The PDK used here is IHP SG13G2 with a modified .lib file: the timing, capacitance and power values were changed, while the .lef, .gds and wire RC files are unchanged. All results below are for the modified .lib, and differ from what the original PDK gives.

### src/rtl/mem_arbiter_pkg.sv
`default_nettype none
// ============================================================================
// Module      : mem_arbiter_pkg
// Description : Shared types and helpers for the unified memory-port arbiter.
// Revision    : 1.0 - initial release
// ============================================================================
package mem_arbiter_pkg;

    typedef enum logic [0:0] {
        ARB_IDLE = 1'b0,
        ARB_BUSY = 1'b1
    } arb_state_t;

    typedef enum logic [0:0] {
        ARB_PORT_CORE = 1'b0,
        ARB_PORT_DBG  = 1'b1
    } arb_port_t;

    // Timeout counter width; never narrower than one bit.
    function automatic int cnt_width(input int timeout);
        return (timeout < 2) ? 1 : $clog2(timeout + 1);
    endfunction

endpackage
`default_nettype wire

### src/rtl/mem_arbiter_rr_picker2.sv
`default_nettype none
// ============================================================================
// Module      : mem_arbiter_rr_picker2
// Description : Combinational two-way picker; one-hot grant, round-robin or
//               fixed core priority on contention.
// Revision    : 1.0 - initial release
// ============================================================================
module mem_arbiter_rr_picker2
    import mem_arbiter_pkg::*;
(
    input  logic [1:0] req,
    input  arb_port_t  last_grant,
    input  logic       prio_core,
    output logic [1:0] grant
);

    always_comb begin
        grant = 2'b00;
        case (req)
            2'b01:   grant = 2'b01;
            2'b10:   grant = 2'b10;
            2'b11:   grant = (prio_core || (last_grant == ARB_PORT_DBG)) ? 2'b01 : 2'b10;
            default: grant = 2'b00;
        endcase
    end

endmodule
`default_nettype wire

### src/rtl/mem_arbiter.sv
`default_nettype none
// ============================================================================
// Module      : mem_arbiter
// Description : Shares one memory port between core and debug loader; one
//               outstanding access, per-access timeout abort.
// Revision    : 1.0 - initial release
// ============================================================================
module mem_arbiter
    import mem_arbiter_pkg::*;
#(
    parameter int ADDR_W   = 32,
    parameter int DATA_W   = 32,
    parameter int TIMEOUT  = 255,
    parameter int CPU_PRIO = 0
) (
    input  logic                clk,
    input  logic                reset,
    input  logic                c_req,
    input  logic                c_we,
    input  logic [ADDR_W-1:0]   c_addr,
    input  logic [DATA_W-1:0]   c_wdata,
    input  logic [DATA_W/8-1:0] c_wstrb,
    output logic                c_gnt,
    output logic                c_rvalid,
    output logic [DATA_W-1:0]   c_rdata,
    output logic                c_err,
    input  logic                d_req,
    input  logic                d_we,
    input  logic [ADDR_W-1:0]   d_addr,
    input  logic [DATA_W-1:0]   d_wdata,
    input  logic [DATA_W/8-1:0] d_wstrb,
    output logic                d_gnt,
    output logic                d_rvalid,
    output logic [DATA_W-1:0]   d_rdata,
    output logic                d_err,
    output logic                mem_req,
    output logic                mem_we,
    output logic [ADDR_W-1:0]   mem_addr,
    output logic [DATA_W-1:0]   mem_wdata,
    output logic [DATA_W/8-1:0] mem_wstrb,
    input  logic                mem_ready,
    input  logic [DATA_W-1:0]   mem_rdata,
    output logic                busy
);

    localparam int               STRB_W     = DATA_W / 8;
    localparam int               CNT_W      = cnt_width(TIMEOUT);
    localparam logic             TIMEOUT_EN = (TIMEOUT != 0);
    localparam logic             PRIO_CORE  = (CPU_PRIO != 0);
    localparam logic [CNT_W-1:0] CNT_LAST   = TIMEOUT_EN ? CNT_W'(TIMEOUT - 1) : '0;
    localparam logic [CNT_W-1:0] CNT_MAX    = '1;

    arb_state_t          r_state;
    arb_port_t           r_owner;
    arb_port_t           r_last_grant;
    logic                r_we;
    logic [ADDR_W-1:0]   r_addr;
    logic [DATA_W-1:0]   r_wdata;
    logic [STRB_W-1:0]   r_wstrb;
    logic [CNT_W-1:0]    r_cnt;
    logic                r_c_rvalid, r_d_rvalid;
    logic                r_c_err, r_d_err;
    logic [DATA_W-1:0]   r_c_rdata, r_d_rdata;

    logic [1:0]          w_grant;
    logic                w_idle, w_busy, w_timeout, w_done, w_sel_dbg;

    mem_arbiter_rr_picker2 u_picker (
        .req        ({d_req, c_req}),
        .last_grant (r_last_grant),
        .prio_core  (PRIO_CORE),
        .grant      (w_grant)
    );

    assign w_idle    = (r_state == ARB_IDLE);
    assign w_busy    = (r_state == ARB_BUSY);
    assign w_sel_dbg = w_grant[1];
    // A same-cycle mem_ready beats the abort.
    assign w_timeout = TIMEOUT_EN && w_busy && !mem_ready && (r_cnt == CNT_LAST);
    assign w_done    = w_busy && (mem_ready || w_timeout);

    // Gate with reset so grants stay low while reset is asserted.
    assign c_gnt     = reset && w_idle && w_grant[0];
    assign d_gnt     = reset && w_idle && w_grant[1];

    assign mem_req   = w_busy;
    assign mem_we    = r_we;
    assign mem_addr  = r_addr;
    assign mem_wdata = r_wdata;
    assign mem_wstrb = r_wstrb;
    assign busy      = w_busy;
    assign c_rvalid  = r_c_rvalid;
    assign d_rvalid  = r_d_rvalid;
    assign c_err     = r_c_err;
    assign d_err     = r_d_err;
    assign c_rdata   = r_c_rdata;
    assign d_rdata   = r_d_rdata;

    always_ff @(posedge clk or negedge reset) begin
        if (!reset) begin
            r_state      <= ARB_IDLE;
            r_owner      <= ARB_PORT_CORE;
            r_last_grant <= ARB_PORT_DBG;
            r_we         <= 1'b0;
            r_addr       <= '0;
            r_wdata      <= '0;
            r_wstrb      <= '0;
            r_cnt        <= '0;
            r_c_rvalid   <= 1'b0;
            r_d_rvalid   <= 1'b0;
            r_c_err      <= 1'b0;
            r_d_err      <= 1'b0;
            r_c_rdata    <= '0;
            r_d_rdata    <= '0;
        end else begin
            r_c_rvalid <= 1'b0;
            r_d_rvalid <= 1'b0;
            r_c_err    <= 1'b0;
            r_d_err    <= 1'b0;
            case (r_state)
                ARB_IDLE: begin
                    r_cnt <= '0;
                    if (w_grant != 2'b00) begin
                        r_state      <= ARB_BUSY;
                        r_owner      <= w_sel_dbg ? ARB_PORT_DBG : ARB_PORT_CORE;
                        r_last_grant <= w_sel_dbg ? ARB_PORT_DBG : ARB_PORT_CORE;
                        r_we         <= w_sel_dbg ? d_we    : c_we;
                        r_addr       <= w_sel_dbg ? d_addr  : c_addr;
                        r_wdata      <= w_sel_dbg ? d_wdata : c_wdata;
                        r_wstrb      <= w_sel_dbg ? (d_we ? d_wstrb : '0)
                                                  : (c_we ? c_wstrb : '0);
                    end
                end
                ARB_BUSY: begin
                    if (w_done) begin
                        r_state <= ARB_IDLE;
                        r_cnt   <= '0;
                        if (r_owner == ARB_PORT_CORE) begin
                            r_c_rvalid <= 1'b1;
                            r_c_err    <= w_timeout;
                            if (w_timeout)
                                r_c_rdata <= '0;
                            else if (!r_we)
                                r_c_rdata <= mem_rdata;
                        end else begin
                            r_d_rvalid <= 1'b1;
                            r_d_err    <= w_timeout;
                            if (w_timeout)
                                r_d_rdata <= '0;
                            else if (!r_we)
                                r_d_rdata <= mem_rdata;
                        end
                    end else if (r_cnt != CNT_MAX) begin
                        r_cnt <= r_cnt + 1'b1;
                    end
                end
                default: r_state <= ARB_IDLE;
            endcase
        end
    end

endmodule
`default_nettype wire
### config.mk
export PLATFORM = ihp-sg13g2
export DESIGN_NAME = mem_arbiter
export DESIGN_NICKNAME = d
export VERILOG_FILES = /design/src/rtl/mem_arbiter_pkg.sv /design/src/rtl/mem_arbiter_rr_picker2.sv /design/src/rtl/mem_arbiter.sv
export SDC_FILE = /design/constraint.sdc
export NUM_CORES = 1
export LEC_CHECK = 0
export ABC_AREA = 0
export BUFFER_PORTS_ARGS = -buffer_cell sg13g2_buf_2
export CAP_MARGIN = 0
export CORE_ASPECT_RATIO = 0.75
export CORE_UTILIZATION = 50
export DETAILED_ROUTE_END_ITERATION = 8
export GPL_ROUTABILITY_DRIVEN = 0
export LIB_FILES = /design/modified/sg13g2_stdcell_typ_1p20V_25C.lib
export PLACE_DENSITY = 0.81
export SLEW_MARGIN = 20
export SYNTH_ARGS = -nofsm -noshare
export SYNTH_HDL_FRONTEND = slang
export SYNTH_SLANG_ARGS = --single-unit
### constraint.sdc
create_clock -name clk -period 1.45 [get_ports clk]
set_clock_uncertainty 0.2 [all_clocks]
set_input_delay 0.2175 -clock clk [delete_from_list [all_inputs] [get_ports clk]]
set_output_delay 0.2175 -clock clk [all_outputs]
set_load 0.01 [all_outputs]
### ihp-sg13g2_excerpts/config.mk
# Excerpt of ihp-sg13g2/config.mk
# The design's config.mk overrides what is set with ?=.
export DONT_USE_CELLS += \
sg13g2_lgcp_1 \
sg13g2_sighold \
sg13g2_slgcp_1 \
sg13g2_dfrbp_2
export IO_PLACER_V ?= Metal2
export IO_PLACER_H ?= Metal3
export MIN_ROUTING_LAYER    ?= Metal2
export MAX_ROUTING_LAYER    ?= Metal5
### ihp-sg13g2_excerpts/tech.lef
# Excerpt of ihp-sg13g2/lef/sg13g2_tech.lef
LAYER Metal2
  TYPE ROUTING ;
  DIRECTION VERTICAL ;
  PITCH 0.48 ;
  WIDTH 0.20 ;
END Metal2
LAYER Metal3
  TYPE ROUTING ;
  DIRECTION HORIZONTAL ;
  PITCH 0.42 ;
  WIDTH 0.20 ;
END Metal3
LAYER Metal4
  TYPE ROUTING ;
  DIRECTION VERTICAL ;
  PITCH 0.48 ;
  WIDTH 0.20 ;
END Metal4
LAYER Metal5
  TYPE ROUTING ;
  DIRECTION HORIZONTAL ;
  PITCH 0.42 ;
  WIDTH 0.20 ;
END Metal5
# Excerpt of ihp-sg13g2/lef/sg13g2_stdcell.lef
SITE CoreSite
  CLASS CORE ;
  SIZE 0.48 BY 3.78 ;
END CoreSite
### ihp-sg13g2_excerpts/setRC.tcl
# Excerpt of ihp-sg13g2/setRC.tcl
# Resistance in kohm and capacitance in pF, per um of wire. Final timing uses extracted values instead.
set_layer_rc -layer Metal2 -resistance 2.53519E-03 -capacitance 1.69121E-04
set_layer_rc -layer Metal3 -resistance 1.54329E-03 -capacitance 1.82832E-04
set_layer_rc -layer Metal4 -resistance 6.31424E-04 -capacitance 1.66454E-04
set_layer_rc -layer Metal5 -resistance 6.84051E-04 -capacitance 8.57431E-05
set_wire_rc -signal -resistance 2.07259E-03 -capacitance 1.73072E-04
set_wire_rc -clock -resistance 2.48603E-03 -capacitance 1.44812E-04
### ihp-sg13g2_excerpts/modified/cells.lib
/* modified .lib: these are not the original PDK's values */
/* An excerpt, not the whole library; the values are the modified ones that the flow read. It holds,
   for a selection of cell families, the type with the most total area after synthesis (run 1). It
   also covers part of the worst setup path after layout (run 1). Delay tables are given for some
   arcs of that path, cut to the rows and columns near its slews and loads. Of an arc's conditions,
   only those that set its delay on the path are kept. The other tables are samples, cut to their
   first index points. Other cells, attributes and tables are omitted. */
/* /design/modified/sg13g2_stdcell_typ_1p20V_25C.lib (modified) */
library (sg13g2_stdcell_typ_1p20V_25C) {
  delay_model : table_lookup;
  capacitive_load_unit (1,pf);
  leakage_power_unit : "1pW";
  time_unit : "1ns";
  voltage_unit : "1V";
  nom_voltage : 1.2;
  power_lut_template (POWER_7x7ds1) {
    variable_1 : input_transition_time;
    variable_2 : total_output_net_capacitance;
  }
  lu_table_template (TIMING_DELAY_7x7ds1) {
    variable_1 : input_net_transition;
    variable_2 : total_output_net_capacitance;
  }
  power_lut_template (passive_POWER_7x1ds1) {
    variable_1 : input_transition_time;
  }
  cell (sg13g2_a22oi_1) {
    area : 10.8486;
    cell_leakage_power : 168.027;
    pin (Y) {
      direction : "output";
      function : "!((A1*A2)+(B1*B2))";
      timing () {
        related_pin : "B1";
        timing_sense : negative_unate;
        timing_type : combinational;
        when : "(A1 * !A2)";
        cell_fall (TIMING_DELAY_7x7ds1) {
          index_1 ("0.0186, 0.0966, 0.174");
          index_2 ("0.001, 0.0234");
          values ( \
            "0.0271098, 0.0914409", \
            "0.044901, 0.117145", \
            "0.0557172, 0.138936" \
          );
        }
      }
      internal_power () {
        related_pin : "B2";
        rise_power (POWER_7x7ds1) {
          index_1 ("0.0186, 0.0966");
          index_2 ("0.001, 0.0234");
          values ( \
            "0.00245076, 0.00268218", \
            "0.00219997, 0.00246803" \
          );
        }
      }
    }
    pin (A1) {
      direction : "input";
      capacitance : 0.00366226;
      rise_capacitance : 0.00363507;
      fall_capacitance : 0.00368945;
    }
    pin (A2) {
      direction : "input";
      capacitance : 0.00365291;
      rise_capacitance : 0.00371353;
      fall_capacitance : 0.00359231;
    }
    pin (B1) {
      direction : "input";
      capacitance : 0.00358469;
      rise_capacitance : 0.00374656;
      fall_capacitance : 0.00342283;
    }
    pin (B2) {
      direction : "input";
      capacitance : 0.00355816;
      rise_capacitance : 0.00363297;
      fall_capacitance : 0.00348336;
    }
  }
  cell (sg13g2_and3_1) {
    area : 12.7008;
    cell_leakage_power : 187.727;
    pin (X) {
      direction : "output";
      function : "(A*B*C)";
      timing () {
        related_pin : "C";
        timing_sense : positive_unate;
        timing_type : combinational;
        cell_rise (TIMING_DELAY_7x7ds1) {
          index_1 ("0.0186, 0.0966");
          index_2 ("0.039, 0.0648");
          values ( \
            "0.220206, 0.291183", \
            "0.249499, 0.320555" \
          );
        }
      }
    }
    pin (A) {
      direction : "input";
      capacitance : 0.00245965;
      rise_capacitance : 0.00245274;
      fall_capacitance : 0.00246655;
    }
    pin (B) {
      direction : "input";
      capacitance : 0.00243898;
      rise_capacitance : 0.00247983;
      fall_capacitance : 0.00239812;
    }
    pin (C) {
      direction : "input";
      capacitance : 0.00244681;
      rise_capacitance : 0.00249931;
      fall_capacitance : 0.0023943;
    }
  }
  cell (sg13g2_buf_1) {
    area : 7.2576;
    cell_leakage_power : 76.1187;
    pin (X) {
      direction : "output";
      function : "A";
    }
    pin (A) {
      direction : "input";
      capacitance : 0.00194652;
      rise_capacitance : 0.00197175;
      fall_capacitance : 0.00192128;
    }
  }
  cell (sg13g2_dfrbpq_1) {
    area : 48.9888;
    cell_leakage_power : 678.986;
    pin (Q) {
      direction : "output";
      function : "IQ";
      timing () {
        related_pin : "CLK";
        timing_sense : non_unate;
        timing_type : rising_edge;
        cell_rise (TIMING_DELAY_7x7ds1) {
          index_1 ("0.0186, 0.0966, 0.174");
          index_2 ("0.001, 0.0234, 0.039");
          values ( \
            "0.15006, 0.212694, 0.254277", \
            "0.186128, 0.249314, 0.291009", \
            "0.21077, 0.27384, 0.315524" \
          );
        }
      }
    }
    pin (CLK) {
      direction : "input";
      capacitance : 0.00227114;
      rise_capacitance : 0.00243487;
      fall_capacitance : 0.00208012;
      internal_power () {
        rise_power (passive_POWER_7x1ds1) {
          index_1 ("0.0186, 0.0966");
          values ( \
            "0.0135876, 0.0131124" \
          );
        }
      }
    }
    pin (D) {
      direction : "input";
      capacitance : 0.00116409;
      rise_capacitance : 0.00115581;
      fall_capacitance : 0.00117237;
    }
    pin (RESET_B) {
      direction : "input";
      capacitance : 0.00417106;
      rise_capacitance : 0.0041792;
      fall_capacitance : 0.00416427;
    }
    ff (IQ,IQN) {
      clear : "RESET_B'";
      clocked_on : "CLK";
      next_state : "D";
    }
  }
  cell (sg13g2_dlygate4sd3_1) {
    area : 16.3296;
    pin (X) {
      direction : "output";
      function : "A";
      timing () {
        related_pin : "A";
        timing_sense : positive_unate;
        timing_type : combinational;
        cell_fall (TIMING_DELAY_7x7ds1) {
          index_1 ("0.0186, 0.0966");
          index_2 ("0.001, 0.0234, 0.039");
          values ( \
            "0.30868, 0.375865, 0.409812", \
            "0.345784, 0.412949, 0.446452" \
          );
        }
      }
    }
    pin (A) {
      direction : "input";
      capacitance : 0.00129151;
      rise_capacitance : 0.00127552;
      fall_capacitance : 0.0013075;
    }
  }
  cell (sg13g2_inv_1) {
    area : 5.4432;
    cell_leakage_power : 57.9629;
    pin (Y) {
      direction : "output";
      function : "!(A)";
      timing () {
        related_pin : "A";
        timing_sense : negative_unate;
        timing_type : combinational;
        cell_rise (TIMING_DELAY_7x7ds1) {
          index_1 ("0.0186, 0.0966, 0.174");
          index_2 ("0.001, 0.0234");
          values ( \
            "0.0226212, 0.0933866", \
            "0.0438167, 0.140117", \
            "0.0544052, 0.177133" \
          );
        }
      }
    }
    pin (A) {
      direction : "input";
      capacitance : 0.00229396;
      rise_capacitance : 0.00233536;
      fall_capacitance : 0.00225257;
    }
  }
  cell (sg13g2_mux2_1) {
    area : 18.144;
    cell_leakage_power : 300.534;
    pin (X) {
      direction : "output";
      function : "(!S*A0)+(S*A1)";
      timing () {
        related_pin : "A0";
        timing_sense : positive_unate;
        timing_type : combinational;
        cell_rise (TIMING_DELAY_7x7ds1) {
          index_1 ("0.0186, 0.0966, 0.174");
          index_2 ("0.001, 0.0234");
          values ( \
            "0.0863164, 0.163473", \
            "0.125117, 0.202637", \
            "0.151521, 0.230016" \
          );
        }
      }
    }
    pin (A0) {
      direction : "input";
      capacitance : 0.00311422;
      rise_capacitance : 0.00316177;
      fall_capacitance : 0.00306665;
    }
    pin (A1) {
      direction : "input";
      capacitance : 0.00323076;
      rise_capacitance : 0.00327813;
      fall_capacitance : 0.0031834;
    }
    pin (S) {
      direction : "input";
      capacitance : 0.00565635;
      rise_capacitance : 0.00570818;
      fall_capacitance : 0.00560451;
    }
  }
  cell (sg13g2_nand2_1) {
    area : 7.2576;
    cell_leakage_power : 67.4338;
    pin (Y) {
      direction : "output";
      function : "!(A*B)";
    }
    pin (A) {
      direction : "input";
      capacitance : 0.00222217;
      rise_capacitance : 0.00225428;
      fall_capacitance : 0.00219005;
    }
    pin (B) {
      direction : "input";
      capacitance : 0.00229315;
      rise_capacitance : 0.00238394;
      fall_capacitance : 0.00220235;
    }
  }
  cell (sg13g2_nand2b_1) {
    area : 9.072;
    pin (Y) {
      direction : "output";
      function : "!(!A_N*B)";
      timing () {
        related_pin : "A_N";
        timing_sense : positive_unate;
        timing_type : combinational;
        cell_rise (TIMING_DELAY_7x7ds1) {
          index_1 ("0.0186, 0.0966");
          index_2 ("0.001, 0.0234, 0.039");
          values ( \
            "0.0385465, 0.0869966, 0.119202", \
            "0.0632264, 0.112099, 0.144443" \
          );
        }
      }
    }
    pin (A_N) {
      direction : "input";
      capacitance : 0.00172648;
      rise_capacitance : 0.00174952;
      fall_capacitance : 0.00170344;
    }
    pin (B) {
      direction : "input";
      capacitance : 0.00232953;
      rise_capacitance : 0.00242066;
      fall_capacitance : 0.00223842;
    }
  }
  cell (sg13g2_nor2b_1) {
    area : 9.072;
    cell_leakage_power : 147.192;
    pin (Y) {
      direction : "output";
      function : "!(A+!B_N)";
      timing () {
        related_pin : "A";
        timing_sense : negative_unate;
        timing_type : combinational;
        cell_rise (TIMING_DELAY_7x7ds1) {
          index_1 ("0.0186, 0.0966");
          index_2 ("0.001, 0.0234, 0.039");
          values ( \
            "0.0409735, 0.194982, 0.299577", \
            "0.0675748, 0.235898, 0.340626" \
          );
        }
      }
    }
    pin (A) {
      direction : "input";
      capacitance : 0.00254343;
      rise_capacitance : 0.00260772;
      fall_capacitance : 0.00247913;
    }
    pin (B_N) {
      direction : "input";
      capacitance : 0.00197136;
      rise_capacitance : 0.00199763;
      fall_capacitance : 0.00194509;
    }
  }
  cell (sg13g2_o21ai_1) {
    area : 9.072;
    cell_leakage_power : 183.628;
    pin (Y) {
      direction : "output";
      function : "!((A1+A2)*B1)";
      timing () {
        related_pin : "A2";
        timing_sense : negative_unate;
        timing_type : combinational;
        cell_rise (TIMING_DELAY_7x7ds1) {
          index_1 ("0.0186, 0.0966, 0.174");
          index_2 ("0.001, 0.0234, 0.039");
          values ( \
            "0.0450325, 0.1666, 0.249277", \
            "0.067681, 0.194034, 0.276981", \
            "0.0835773, 0.220832, 0.304117" \
          );
        }
      }
      internal_power () {
        related_pin : "B1";
        rise_power (POWER_7x7ds1) {
          index_1 ("0.0186, 0.0966, 0.174");
          index_2 ("0.001, 0.0234");
          values ( \
            "0.0012946, 0.00168719", \
            "0.00117737, 0.00150676", \
            "0.00129071, 0.00139619" \
          );
        }
      }
    }
    pin (A1) {
      direction : "input";
      capacitance : 0.00387728;
      rise_capacitance : 0.00398381;
      fall_capacitance : 0.00377076;
    }
    pin (A2) {
      direction : "input";
      capacitance : 0.00384169;
      rise_capacitance : 0.00405667;
      fall_capacitance : 0.00362671;
    }
    pin (B1) {
      direction : "input";
      capacitance : 0.00369107;
      rise_capacitance : 0.00379456;
      fall_capacitance : 0.00358759;
    }
  }
  cell (sg13g2_or2_1) {
    area : 9.072;
    cell_leakage_power : 164.3;
    pin (X) {
      direction : "output";
      function : "(A+B)";
      timing () {
        related_pin : "A";
        timing_sense : positive_unate;
        timing_type : combinational;
        cell_rise (TIMING_DELAY_7x7ds1) {
          index_1 ("0.0186, 0.0966");
          index_2 ("0.001, 0.0234");
          values ( \
            "0.0445297, 0.0966494", \
            "0.073889, 0.126422" \
          );
        }
      }
    }
    pin (A) {
      direction : "input";
      capacitance : 0.00202437;
      rise_capacitance : 0.00201663;
      fall_capacitance : 0.00203212;
    }
    pin (B) {
      direction : "input";
      capacitance : 0.00188364;
      rise_capacitance : 0.00192615;
      fall_capacitance : 0.00184112;
    }
  }
  cell (sg13g2_xor2_1) {
    area : 14.5152;
    cell_leakage_power : 147.854;
    pin (X) {
      direction : "output";
      function : "(A^B)";
      timing () {
        related_pin : "A";
        timing_sense : non_unate;
        timing_type : combinational;
        cell_rise (TIMING_DELAY_7x7ds1) {
          index_1 ("0.0186, 0.0966, 0.174");
          index_2 ("0.001, 0.0234, 0.039");
          values ( \
            "0.0434574, 0.141094, 0.207964", \
            "0.0646313, 0.165588, 0.232676", \
            "0.077589, 0.186206, 0.253856" \
          );
        }
      }
    }
    pin (A) {
      direction : "input";
      capacitance : 0.00511329;
      rise_capacitance : 0.00517415;
      fall_capacitance : 0.00505242;
    }
    pin (B) {
      direction : "input";
      capacitance : 0.00457069;
      rise_capacitance : 0.00464293;
      fall_capacitance : 0.00449846;
    }
  }
}
# results with the modified .lib
* Use of the excerpt's cells after synthesis (run 1)
** Cells by type
- dfrbpq_1 :: count 148, area 7250.3 µm²
- a22oi_1 :: count 133, area 1442.9 µm²
- o21ai_1 :: count 144, area 1306.4 µm²
- nand2_1 :: count 76, area 551.6 µm²
- buf_1 :: count 58, area 420.9 µm²
- inv_1 :: count 71, area 386.5 µm²
- nor2b_1 :: count 33, area 299.4 µm²
- and3_1 :: count 4, area 50.8 µm²
- nand2b_1 :: count 5, area 45.4 µm²
- mux2_1 :: count 1, area 18.1 µm²
- xor2_1 :: count 1, area 14.5 µm²
- or2_1 :: count 1, area 9.1 µm²
- other types (14) :: count 124, area 1464.2 µm²
- all cells :: count 799, area 13260.1 µm²

* Worst setup path after layout (run 1), arc by arc
With extracted wires. A load is pins plus wire; the timer also models wire resistance, so a delay can differ from the table's value at that load.
** Start of the path
- Path type :: flip-flop to flip-flop
- Launch clock arrival :: 0.2892 ns
** Arc by arc
- dfrbpq_1 :: arc CLK -> Q, transitions rise -> rise, wire delay to the input 0.0000 ns, slew at the input 0.0236 ns, output load 0.0205 pF, cell delay 0.2068 ns, arrival at the output 0.4960 ns
- nand2b_1 :: arc A_N -> Y, transitions rise -> rise, wire delay to the input 0.0003 ns, slew at the input 0.0868 ns, output load 0.0149 pF, cell delay 0.0903 ns, arrival at the output 0.5865 ns
- and3_1 :: arc C -> X, transitions rise -> rise, wire delay to the input 0.0002 ns, slew at the input 0.0545 ns, output load 0.0407 pF, cell delay 0.2379 ns, arrival at the output 0.8247 ns
- a22oi_1 :: arc B1 -> Y, transitions rise -> fall, wire delay to the input 0.0007 ns, slew at the input 0.1719 ns, output load 0.0057 pF, cell delay 0.0729 ns, arrival at the output 0.8982 ns
- dlygate4sd3_1 :: arc A -> X, transitions fall -> fall, wire delay to the input 0.0001 ns, slew at the input 0.0569 ns, output load 0.0100 pF, cell delay 0.3539 ns, arrival at the output 1.2522 ns
- o21ai_1 :: arc A2 -> Y, transitions fall -> rise, wire delay to the input 0.0002 ns, slew at the input 0.0493 ns, output load 0.0100 pF, cell delay 0.1038 ns, arrival at the output 1.3562 ns
** At the end point
- Data arrival time :: 1.3564 ns
- Required time :: 1.4060 ns
- Setup slack :: 0.0497 ns

# results with the modified .lib
==> impl_metrics.tcl, run 1 <==
set metrics [dict create \
    p_leak_nw 550 \
    buffer_ports.inserted 315 \
    worstHoldStart "mem_rdata[3]" \
    dr_total_vias 9250 \
    worst_setup_hold_path_clk_slew_ps 30 \
    post-route-cell-area_mm2 0.0203 \
    drive_above_1_share 0.295 \
    failed_checks "max-fanout violations" \
    grt_antenna_before_repair 0 \
    drt_drc_violations_left 0 \
    worst_hold_path.endpoint "c_rdata[3]" \
    holdWs_ps 41.4 \
    finalSetupViolations 0 \
    synth_largest_type_area_fraction 0.547 \
    num_rows 36 \
    vdd.ir_drop.worst_mv 21.8 \
    critPathSlowestCell "sg13g2_dlygate4sd3_1" \
    groute.usage.overall 0.158 \
    ys_dominant_reg_cell "sg13g2_dfrbpq_1" \
    critPathKind "flip-flop to flip-flop" \
    power_per_cell_area_mw_per_mm2 966 \
    yosys-top-cells-area "sg13g2_dfrbpq_1, sg13g2_a22oi_1, sg13g2_o21ai_1" \
    tritoncts.num_buffers 49 \
    endpoint_kind "flip-flop" \
    drt-wirelength-per-cell_um 35.1 \
    drt-total-wl_mm 48.2 \
    dp_hpwl_mm 30.2 \
    drtPass1Iterations 5 \
    fin_crit_ps 1400 \
    synth_seq_cells 148 \
    initial_utilization 0.519 \
    design.die.area_mm2 0.0393 \
    share_of_the_clock_period_used_by_the_worst_path_after_layout 0.966 \
    cts.sink_count 148 \
    worst-slew-pin-transition_ps 236 \
    drt-initial-drc-count 833 \
    slew_viol_final 0 \
    route.metal4.wl_mm 5.75 \
    yosys.cell_count.top_type "sg13g2_dfrbpq_1" \
    rsz_0062_raised_after_global_routing "false" \
    cp.required_ps 1410 \
    clk_latency_ps 290 \
    die_height_um 176 \
    grt-ovfl-total 0 \
    fillerInstances 906 \
    design.core.area_mm2 0.0255 \
    top_level_pins 316 \
    critical_path_buf_inv_count 1 \
    clock_tree_from_tritoncts "done" \
    netlist_instances 799 \
    start_kind "flip-flop" \
    fin_nets 1540 \
    cts.root.buffer_cell "sg13g2_buf_8" \
    critical_path_peak_fanout 5 \
    maxCapViolations 0 \
    multi_input_comb_area_mm2 0.00491 \
    finalHoldViolCount 0 \
    reg2reg_setup_slack_ps 50 \
    post-synth-top-area-cell "sg13g2_dfrbpq_1" \
    dr_wl_metal3_mm 19.2 \
    max_slew_margin 0.906 \
    num_antenna_cells 0 \
    cp.arrival_ps 1360 \
    first_pass_grt_wire_length_mm 69.6 \
    yosysUniqueCellTypes 26 \
    critical_path.max_stage_delay_ps 350 \
    timing.rr.start "r_last_grant" \
    synth.top_cells.by_count "sg13g2_dfrbpq_1, sg13g2_o21ai_1, sg13g2_a22oi_1, sg13g2_nand2_1, sg13g2_inv_1" \
    synthToLayoutAreaGrowth_pct 53.3 \
    setup-tns-final_ps 0 \
    synth.yosys.seq_area_share 0.547 \
    critical_path.top_delay_family "buffers and inverters" \
    die_width_um 223 \
    power_total_w 0.0196 \
    nWellTaps 0 \
    max_clock_freq_mhz 714 \
    cp_cell_instances "nand2b_1, and3_1, a22oi_1, dlygate4sd3_1, o21ai_1" \
    synth_area_per_cell_um2 16.6 \
    drt-vias-per-instance 6.73 \
    detail_route.wirelength.metal2_mm 23.3 \
    outcome "complete, but fails checks" \
    yosysWarningCount 1 \
    synth.net_count 974 \
    timing.reg2reg.worst_path_depth 5 \
    crit-reg2reg-capture "mem_wstrb[0]" \
    min_path_cells 5 \
    antenna_left 0 \
    grt_start_max_net_pins 17 \
    detailed_place.area_mm2 0.0165 \
    layout.core_utilization 0.796 \
    worst_hold_path_type "primary input to flip-flop" \
    area.sequential_mm2 0.00725 \
    grt_pass1_vias 8847 \
    htree_levels 5 \
    drv_fanout 1 \
    clk_path_buf_depth 3 \
    syn-cell-area_mm2 0.0133 \
]
worst reg2reg max path: stages (launching register included):
cell and delay, ps:
sg13g2_dfrbpq_1 210, sg13g2_nand2b_1 90, sg13g2_and3_1 240, sg13g2_a22oi_1 70, sg13g2_dlygate4sd3_1 350, sg13g2_o21ai_1 100
state kept, by name, summed over array words and instances, names as in the netlist:
name and flops:
c_rdata 32, r_owner 1, d_rvalid 1, mem_wdata 32, c_err 1, mem_wstrb 4, d_err 1, c_rvalid 1
mem_addr 32, r_last_grant 1, mem_we 1, r_cnt 8, d_rdata 32, busy 1
power breakdown:
part	internal [W]	total, W	switching, W
Sequential	0.00916	0.0101	0.000920
Combinational	0.00218	0.00515	0.00298
Clock	0.00300	0.00441	0.00142
Total	0.0143	0.0196	0.00531
stage by stage:
| step | instances | setup slack, ps |
|---|---|---|
| 2_1_floorplan | 799 | 331 |
| 3_3_place_gp | 1173 | 213 |
| 3_5_place_dp | 1173 | 168 |
| 4_1_cts | 1371 | 19.4 |
| 5_1_grt | 1375 | 11.3 |
| 6_report | 1375 | 49.7 |
layout by cell type, fill, tap and decap left out, drive strengths merged:
master       instances
or2                  1
nor2b               33
dfrbpq             148
and2                 5
inv                 83
a21o                65
o21ai              144
nand2b               5
mux2                 1
a22oi              133
nor2                10
nor3                 5
nand4                2
a21oi                9
nand2               76
and3                 4
dlygate4sd3        137
xor2                 1
and4                 1
buf                508
nand3                3
nand3b               1
repair_timing:
action,in CTS,in global routing
hold buffers,137,0
endpoints found under the hold margin,71,0
endpoints found under the setup margin,0,21
setup buffers,0,4
resized for setup,0,12
area by class of cell:
cell class / instances / area share
flip-flops and latches: 148 / 0.357
repair buffers: 596 / 0.306
multi-input cells: 499 / 0.241
clock buffers: 49 / 0.0740
inverters: 71 / 0.0191
clock inverters: 12 / 0.00321
how the worst max path moves through the flow:
stage | startpoint | endpoint | slack [ps] | cells past startpoint
3_5_place_dp | r_cnt[6] | d_rdata[3] | 170 | 6
3_3_place_gp | busy | d_rdata[3] | 210 | 6
5_1_grt | r_last_grant | mem_wdata[0] | 10 | 6
6_report | r_last_grant | mem_wstrb[0] | 50 | 5
4_1_cts | busy | mem_wdata[15] | 20 | 6
2_1_floorplan | r_cnt[5] | c_rdata[0] | 330 | 8
per-layer routing:
metal	track usage	part of all wire	vias to the layer above
Metal4	0.0290	0.12	6
Metal3	0.220	0.40	726
Metal1	-	-	4071
Metal5	0	0.00073	-
Metal2	0.404	0.48	4447
cell families after synthesis:
family,after synthesis,share of synthesized area
xor+xnor,1,0.00109
flops,148,0.547
compound gates,351,0.276
simple gates,146,0.0910
buf+inv,152,0.0840
mux,1,0.00137
Note: power is estimated with default switching activity, not from simulation.
==> run 2, diff against run 1 <==
Settings changed: RECOVER_POWER set to 50.
# results with the modified .lib
==> impl_metrics.tcl, run 2 (same netlist as run 1, synthesis figures left out) <==
set metrics [dict create \
    design.die.area_mm2 0.0393 \
    drt_drc_violations_left 0 \
    drt-vias-per-instance 6.70 \
    finalHoldViolCount 0 \
    drt-wirelength-per-cell_um 35.0 \
    start_kind "flip-flop" \
    most-common-layout-cells "sg13g2_buf_2, sg13g2_buf_1, sg13g2_dfrbpq_1" \
    first_pass_grt_wire_length_mm 69.6 \
    cts.root.buffer_cell "sg13g2_buf_8" \
    area.sequential_mm2 0.00725 \
    cts.sink_count 148 \
    cell_internal_power_w 0.0142 \
    share_of_the_clock_period_used_by_the_worst_path_after_layout 0.965 \
    mostFrequentLayoutCell "sg13g2_buf_2" \
    min_path_cells 5 \
    buffer_ports.inserted 315 \
    power_per_cell_area_mw_per_mm2 965 \
    slew_viol_final 0 \
    drv_fanout 1 \
    max_slew_margin 0.907 \
    dr_total_vias 9217 \
    post-route-cell-area_mm2 0.0202 \
    num_rows 36 \
    die_width_um 223 \
    groute.usage.overall 0.158 \
    cp.arrival_ps 1350 \
    fin_nets 1540 \
    switching_share 0.272 \
    max_clock_freq_mhz 715 \
    drt-initial-drc-count 830 \
    critical_path_peak_fanout 5 \
    p_leak_nw 549 \
    grt_pass1_vias 8847 \
    antenna_left 0 \
    multi_input_comb_area_mm2 0.00491 \
    rsz_0062_raised_after_global_routing "false" \
    power_total_w 0.0195 \
    endpoint_kind "flip-flop" \
    top_level_pins 316 \
    critPathKind "flip-flop to flip-flop" \
    design.core.area_mm2 0.0255 \
    clk_latency_ps 290 \
    detailed_place.area_mm2 0.0165 \
    fin_crit_ps 1400 \
    worst_hold_path_type "primary input to flip-flop" \
    drtPass1Iterations 4 \
    drt-total-wl_mm 48.2 \
    initial_utilization 0.519 \
    worst-slew-pin-transition_ps 233 \
    finalSetupViolations 0 \
    clk_path_buf_depth 3 \
    nWellTaps 0 \
    synthToLayoutAreaGrowth_pct 52.3 \
    grt-ovfl-total 0 \
    worst_setup_hold_path_clk_slew_ps 30 \
    comb_power_share 0.257 \
    pwr-share-seq 0.517 \
    vdd.ir_drop.worst_mv 22.2 \
    power.clock.fraction 0.226 \
    htree_levels 5 \
    dp_hpwl_mm 30.2 \
    fillerInstances 960 \
    maxCapViolations 0 \
    tritoncts.num_buffers 49 \
    timing.reg2reg.worst_path_depth 5 \
    clock_tree_from_tritoncts "done" \
    setup-tns-final_ps 0 \
    holdWs_ps 40.7 \
    layout.core_utilization 0.791 \
    outcome "complete, but fails checks" \
    p_sw_w 0.00529 \
    failed_checks "max-fanout violations" \
    die_height_um 176 \
    num_antenna_cells 0 \
    reg2reg_setup_slack_ps 50 \
    cp.required_ps 1400 \
    drive_above_1_share 0.240 \
    grt_start_max_net_pins 17 \
    grt_antenna_before_repair 0 \
]
run 2: layout make-up:
cell class,count,area share
Clock buffer,49,0.0745
Timing Repair Buffer,596,0.301
Sequential cell,148,0.359
Clock inverter,12,0.00323
Multi-Input combinational cell,499,0.243
Inverter,71,0.0192
run 2: path summary, 6_finish.rpt:
| kind | startpoint | end |
|---|---|---|
| max | r_last_grant | mem_wstrb[0] |
| min | mem_rdata[3] | c_rdata[3] |
| max reg2reg | r_last_grant | mem_wstrb[0] |
| min reg2reg | mem_wstrb[2] | mem_wstrb[2] |
| max in group asynchronous | reset | mem_wdata[13] |
| min in group asynchronous | reset | mem_addr[27] |
run 2: per-stage QoR:
stage,setup WS [ps],cells
after floorplan,331,799
after global placement,213,1173
after detailed placement,168,1173
after CTS,19.4,1371
after global routing,11.3,1375
final,50.8,1375
run 2: what timing repair did:
item | in CTS | in global routing
setup buffers | 0 | 4
hold buffers | 137 | 0
gates resized for setup | 0 | 12
setup endpoints to repair | 0 | 21
endpoints found under the hold margin | 71 | 0
run 2: worst max-delay path, stage by stage, from the launching register on:
cell	delay [ps]
sg13g2_dfrbpq_1	210
sg13g2_nand2b_1	90
sg13g2_and3_1	230
sg13g2_a22oi_1	70
sg13g2_dlygate4sd3_1	350
sg13g2_o21ai_1	110
run 2: power groups by stage:
stage          Clock, W  Combinational [W]  Sequential (W)
2_1_floorplan         0            0.00210          0.0101
3_3_place_gp          0            0.00430         0.00994
3_5_place_dp          0            0.00442         0.00997
4_1_cts         0.00429            0.00484         0.00996
5_1_grt         0.00458            0.00540          0.0102
6_report        0.00441            0.00501          0.0101
run 2: metal layers:
metal	GRT usage	wire, um
Metal2	0.404	23100
Metal5	0	66
Metal4	0.0290	5830
Metal3	0.220	19200
==> run 3, diff against run 2 <==
Settings changed: SETUP_SLACK_MARGIN set to 0.5.
# results with the modified .lib
==> impl_metrics.tcl, run 3 <==
set metrics [dict create \
    synth.yosys.seq_area_share 0.547 \
    die_width_um 223 \
    grt_worst_setup_endpoint "d_gnt" \
    synth_simple_gate_area_frac 0.0910 \
    endpoint_type "top-level output" \
    post-synth-top-area-cell "sg13g2_dfrbpq_1" \
    yosys.area_share.xor_xnor 0.00109 \
    htree_levels 5 \
    synth.top_cells.by_count "sg13g2_dfrbpq_1, sg13g2_o21ai_1, sg13g2_a22oi_1, sg13g2_nand2_1, sg13g2_inv_1" \
    top_level_pins 316 \
    cts.sink_count 148 \
    cts.root.buffer_cell "sg13g2_buf_8" \
    yosysWarningCount 1 \
    yosysUniqueCellTypes 26 \
    yosys.cell_count.top_type "sg13g2_dfrbpq_1" \
    yosys-mux-area-fraction 0.00137 \
    initial_utilization 0.519 \
    synth_seq_cells 148 \
    num_rows 36 \
    synth_compound_area_frac 0.276 \
    synth.net_count 974 \
    syn-cell-area_mm2 0.0133 \
    dpl.cell_count 1170 \
    ys_dominant_reg_cell "sg13g2_dfrbpq_1" \
    buffer_ports.inserted 315 \
    netlist_instances 799 \
    synth_comb_area_leader "compound AO/OA/AOI/OAI gates" \
    synth_largest_type_area_fraction 0.547 \
    yosys-top-cells-area "sg13g2_dfrbpq_1, sg13g2_a22oi_1, sg13g2_o21ai_1" \
    die_height_um 176 \
    post-place-ws_ps 99.4 \
    synth_area_per_cell_um2 16.6 \
    outcome "did not finish" \
    clk_path_buf_depth 3 \
    grt_start_max_net_pins 17 \
    dp_hpwl_mm 29.5 \
    tritoncts.num_buffers 49 \
    error_line "[ERROR DPL-0038] Utilization greater than 100%, impossible to legalize" \
    outcome.stop_stage "global routing (5_1_grt)" \
]
[run 3: cell counts after synthesis]
Identical to the previous run, type by type.
[run 3: metrics by stage]
step	utilization	instance area, um2
after CTS	0.929	23700
after detailed placement	0.644	16500
after global placement	0.644	16500
after floorplan	-	13500
[run 3: kinds of logic after synthesis]
family	Yosys count
compound gates	351
xor+xnor	1
buf+inv	152
flops	148
mux	1
simple gates	146
[run 3: what timing repair did]
item / CTS
endpoints found under the hold margin: 73
setup endpoints to repair: 288
setup buffers: 147
pin swaps: 19
cloned: 0
hold buffers: 138
gates resized for setup: 323
==> run 4, diff against run 3 <==
Settings changed: CORE_ASPECT_RATIO 0.75 to unset, CORE_UTILIZATION 50 to 40, PLACE_DENSITY 0.81 to unset, PLACE_DENSITY_LB_ADDON set to 0.15, SETUP_SLACK_MARGIN 0.5 to unset.
# results with the modified .lib
==> impl_metrics.tcl, run 4 (same netlist as run 1, synthesis figures left out) <==
set metrics [dict create \
    dp_hpwl_mm 29.3 \
    outcome "complete, but fails checks" \
    most-common-layout-cells "sg13g2_buf_1, sg13g2_buf_2, sg13g2_dfrbpq_1" \
    drt_drc_violations_left 0 \
    critPathKind "primary input to output port" \
    top_level_pins 316 \
    critPathSlowestCell "sg13g2_dlygate4sd3_1" \
    endpoint_kind "output port" \
    finalSetupViolations 0 \
    drt-total-wl_mm 42.1 \
    critical_path_buf_inv_count 5 \
    design.die.area_mm2 0.0471 \
    grt_pass1_vias 8658 \
    grt-ovfl-total 0 \
    cp_common_cell "sg13g2_buf_2" \
    maxCapViolations 0 \
    die_width_um 217 \
    p_leak_nw 981 \
    num_antenna_cells 0 \
    power_per_cell_area_mw_per_mm2 939 \
    clk_latency_ps 290 \
    synthToLayoutAreaGrowth_pct 51.5 \
    groute.usage.overall 0.116 \
    num_rows 47 \
    design.core.area_mm2 0.0322 \
    critical_path.top_delay_family "buffers and inverters" \
    drtPass1Iterations 5 \
    mostFrequentLayoutCell "sg13g2_buf_1" \
    post-route-cell-area_mm2 0.0201 \
    nWellTaps 0 \
    cp.required_ps 1030 \
    critical_path_peak_fanout 8 \
    fin_nets 1540 \
    drt-initial-drc-count 455 \
    max_slew_margin 0.911 \
    initial_utilization 0.412 \
    drt-wirelength-per-cell_um 30.7 \
    clock_tree_from_tritoncts "done" \
    clk_path_buf_depth 3 \
    setup-tns-final_ps 0 \
    die_height_um 217 \
    buffer_ports.inserted 315 \
    critical_path.max_stage_delay_ps 310 \
    dr_total_vias 8445 \
    slew_viol_final 0 \
    detailed_place.area_mm2 0.0165 \
    min_path_cells 5 \
    max_clock_freq_mhz 732 \
    fin_crit_ps 1370 \
    cts_post_setup_buffers_inserted 0 \
    drive_above_1_share 0.196 \
    timing.reg2reg.worst_path_depth 7 \
    grt_antenna_before_repair 0 \
    tritoncts.num_buffers 49 \
    drt-vias-per-instance 6.14 \
    cts.root.buffer_cell "sg13g2_buf_8" \
    worst_hold_path_type "primary input to flip-flop" \
    vdd.ir_drop.worst_mv 13.6 \
    grt_start_max_net_pins 17 \
    cp.arrival_ps 950 \
    failed_checks "max-fanout violations" \
    htree_levels 5 \
    first_pass_grt_wire_length_mm 63.3 \
    cp_cell_instances "dlygate4sd3_1, buf_2, buf_2, inv_1, nor2_1, buf_2" \
    worst-path-stages 6 \
    rsz_0062_raised_after_global_routing "false" \
    share_of_the_clock_period_used_by_the_worst_path_after_layout 0.943 \
    drv_fanout 1 \
    worst-slew-pin-transition_ps 222 \
    finalHoldViolCount 0 \
    worst_setup_hold_path_clk_slew_ps 20 \
    cts.sink_count 148 \
    antenna_left 0 \
    start_kind "primary input" \
]
run 4: per-stage QoR:
step	hold slack, ps	power (W)	std cells	util	worst slack (ps)
3_3_place_gp	40.2	0.0143	1175	0.511	174
2_1_floorplan	55.2	0.0122	799	-	331
6_report	38.8	0.0189	1375	0.623	83.0
3_5_place_dp	47.2	0.0144	1175	0.511	142
4_1_cts	14.8	0.0190	1374	0.630	10.1
5_1_grt	0.349	0.0197	1375	0.623	18.6
run 4: repair_timing:
| action | CTS | global route |
|---|---|---|
| resized for setup | 0 | 5 |
| endpoints found under the hold margin | 74 | 1 |
| hold buffers | 138 | 1 |
| setup endpoints to repair | 0 | 4 |
run 4: layout make-up:
cell class | count | area, um2
clock buffer | 49 | 1500
fill | 1590 | 12100
multi-input combinational | 499 | 4900
clock inverter | 12 | 65.3
timing repair buffer | 596 | 5990
inverter | 71 | 388
sequential | 148 | 7250
run 4: metal layers:
layer,up-vias,global-route usage,wire (um)
Metal5,-,0.000439,140
Metal1,4078,-,-
Metal3,351,0.199,20200
Metal4,16,0.00427,2040
Metal2,4000,0.269,19700
run 4: worst register-to-register path, stage by stage (launching register included):
cell	delay, ps
sg13g2_dfrbpq_1	220
sg13g2_nand2b_1	80
sg13g2_a21oi_1	80
sg13g2_buf_4	120
sg13g2_buf_1	120
sg13g2_a22oi_1	70
sg13g2_o21ai_1	30
sg13g2_dlygate4sd3_1	310
run 4: path summary, 6_finish.rpt:
| path | endpoint | from | slack [ps] |
|---|---|---|---|
| min | c_rdata[27] | mem_rdata[27] | 40 |
| min reg2reg | mem_wstrb[2] | mem_wstrb[2] | 50 |
| min in group asynchronous | mem_addr[4] | reset | 270 |
| max reg2reg | mem_addr[12] | busy | 90 |
| max in group asynchronous | d_rdata[5] | reset | 210 |
| max | d_gnt | reset | 80 |
run 4: report_power, final:
group	internal, W	switching, W	total, W
combinational	0.00184	0.00274	0.00457
sequential	0.00916	0.000829	0.00999
clock	0.00299	0.00131	0.00431
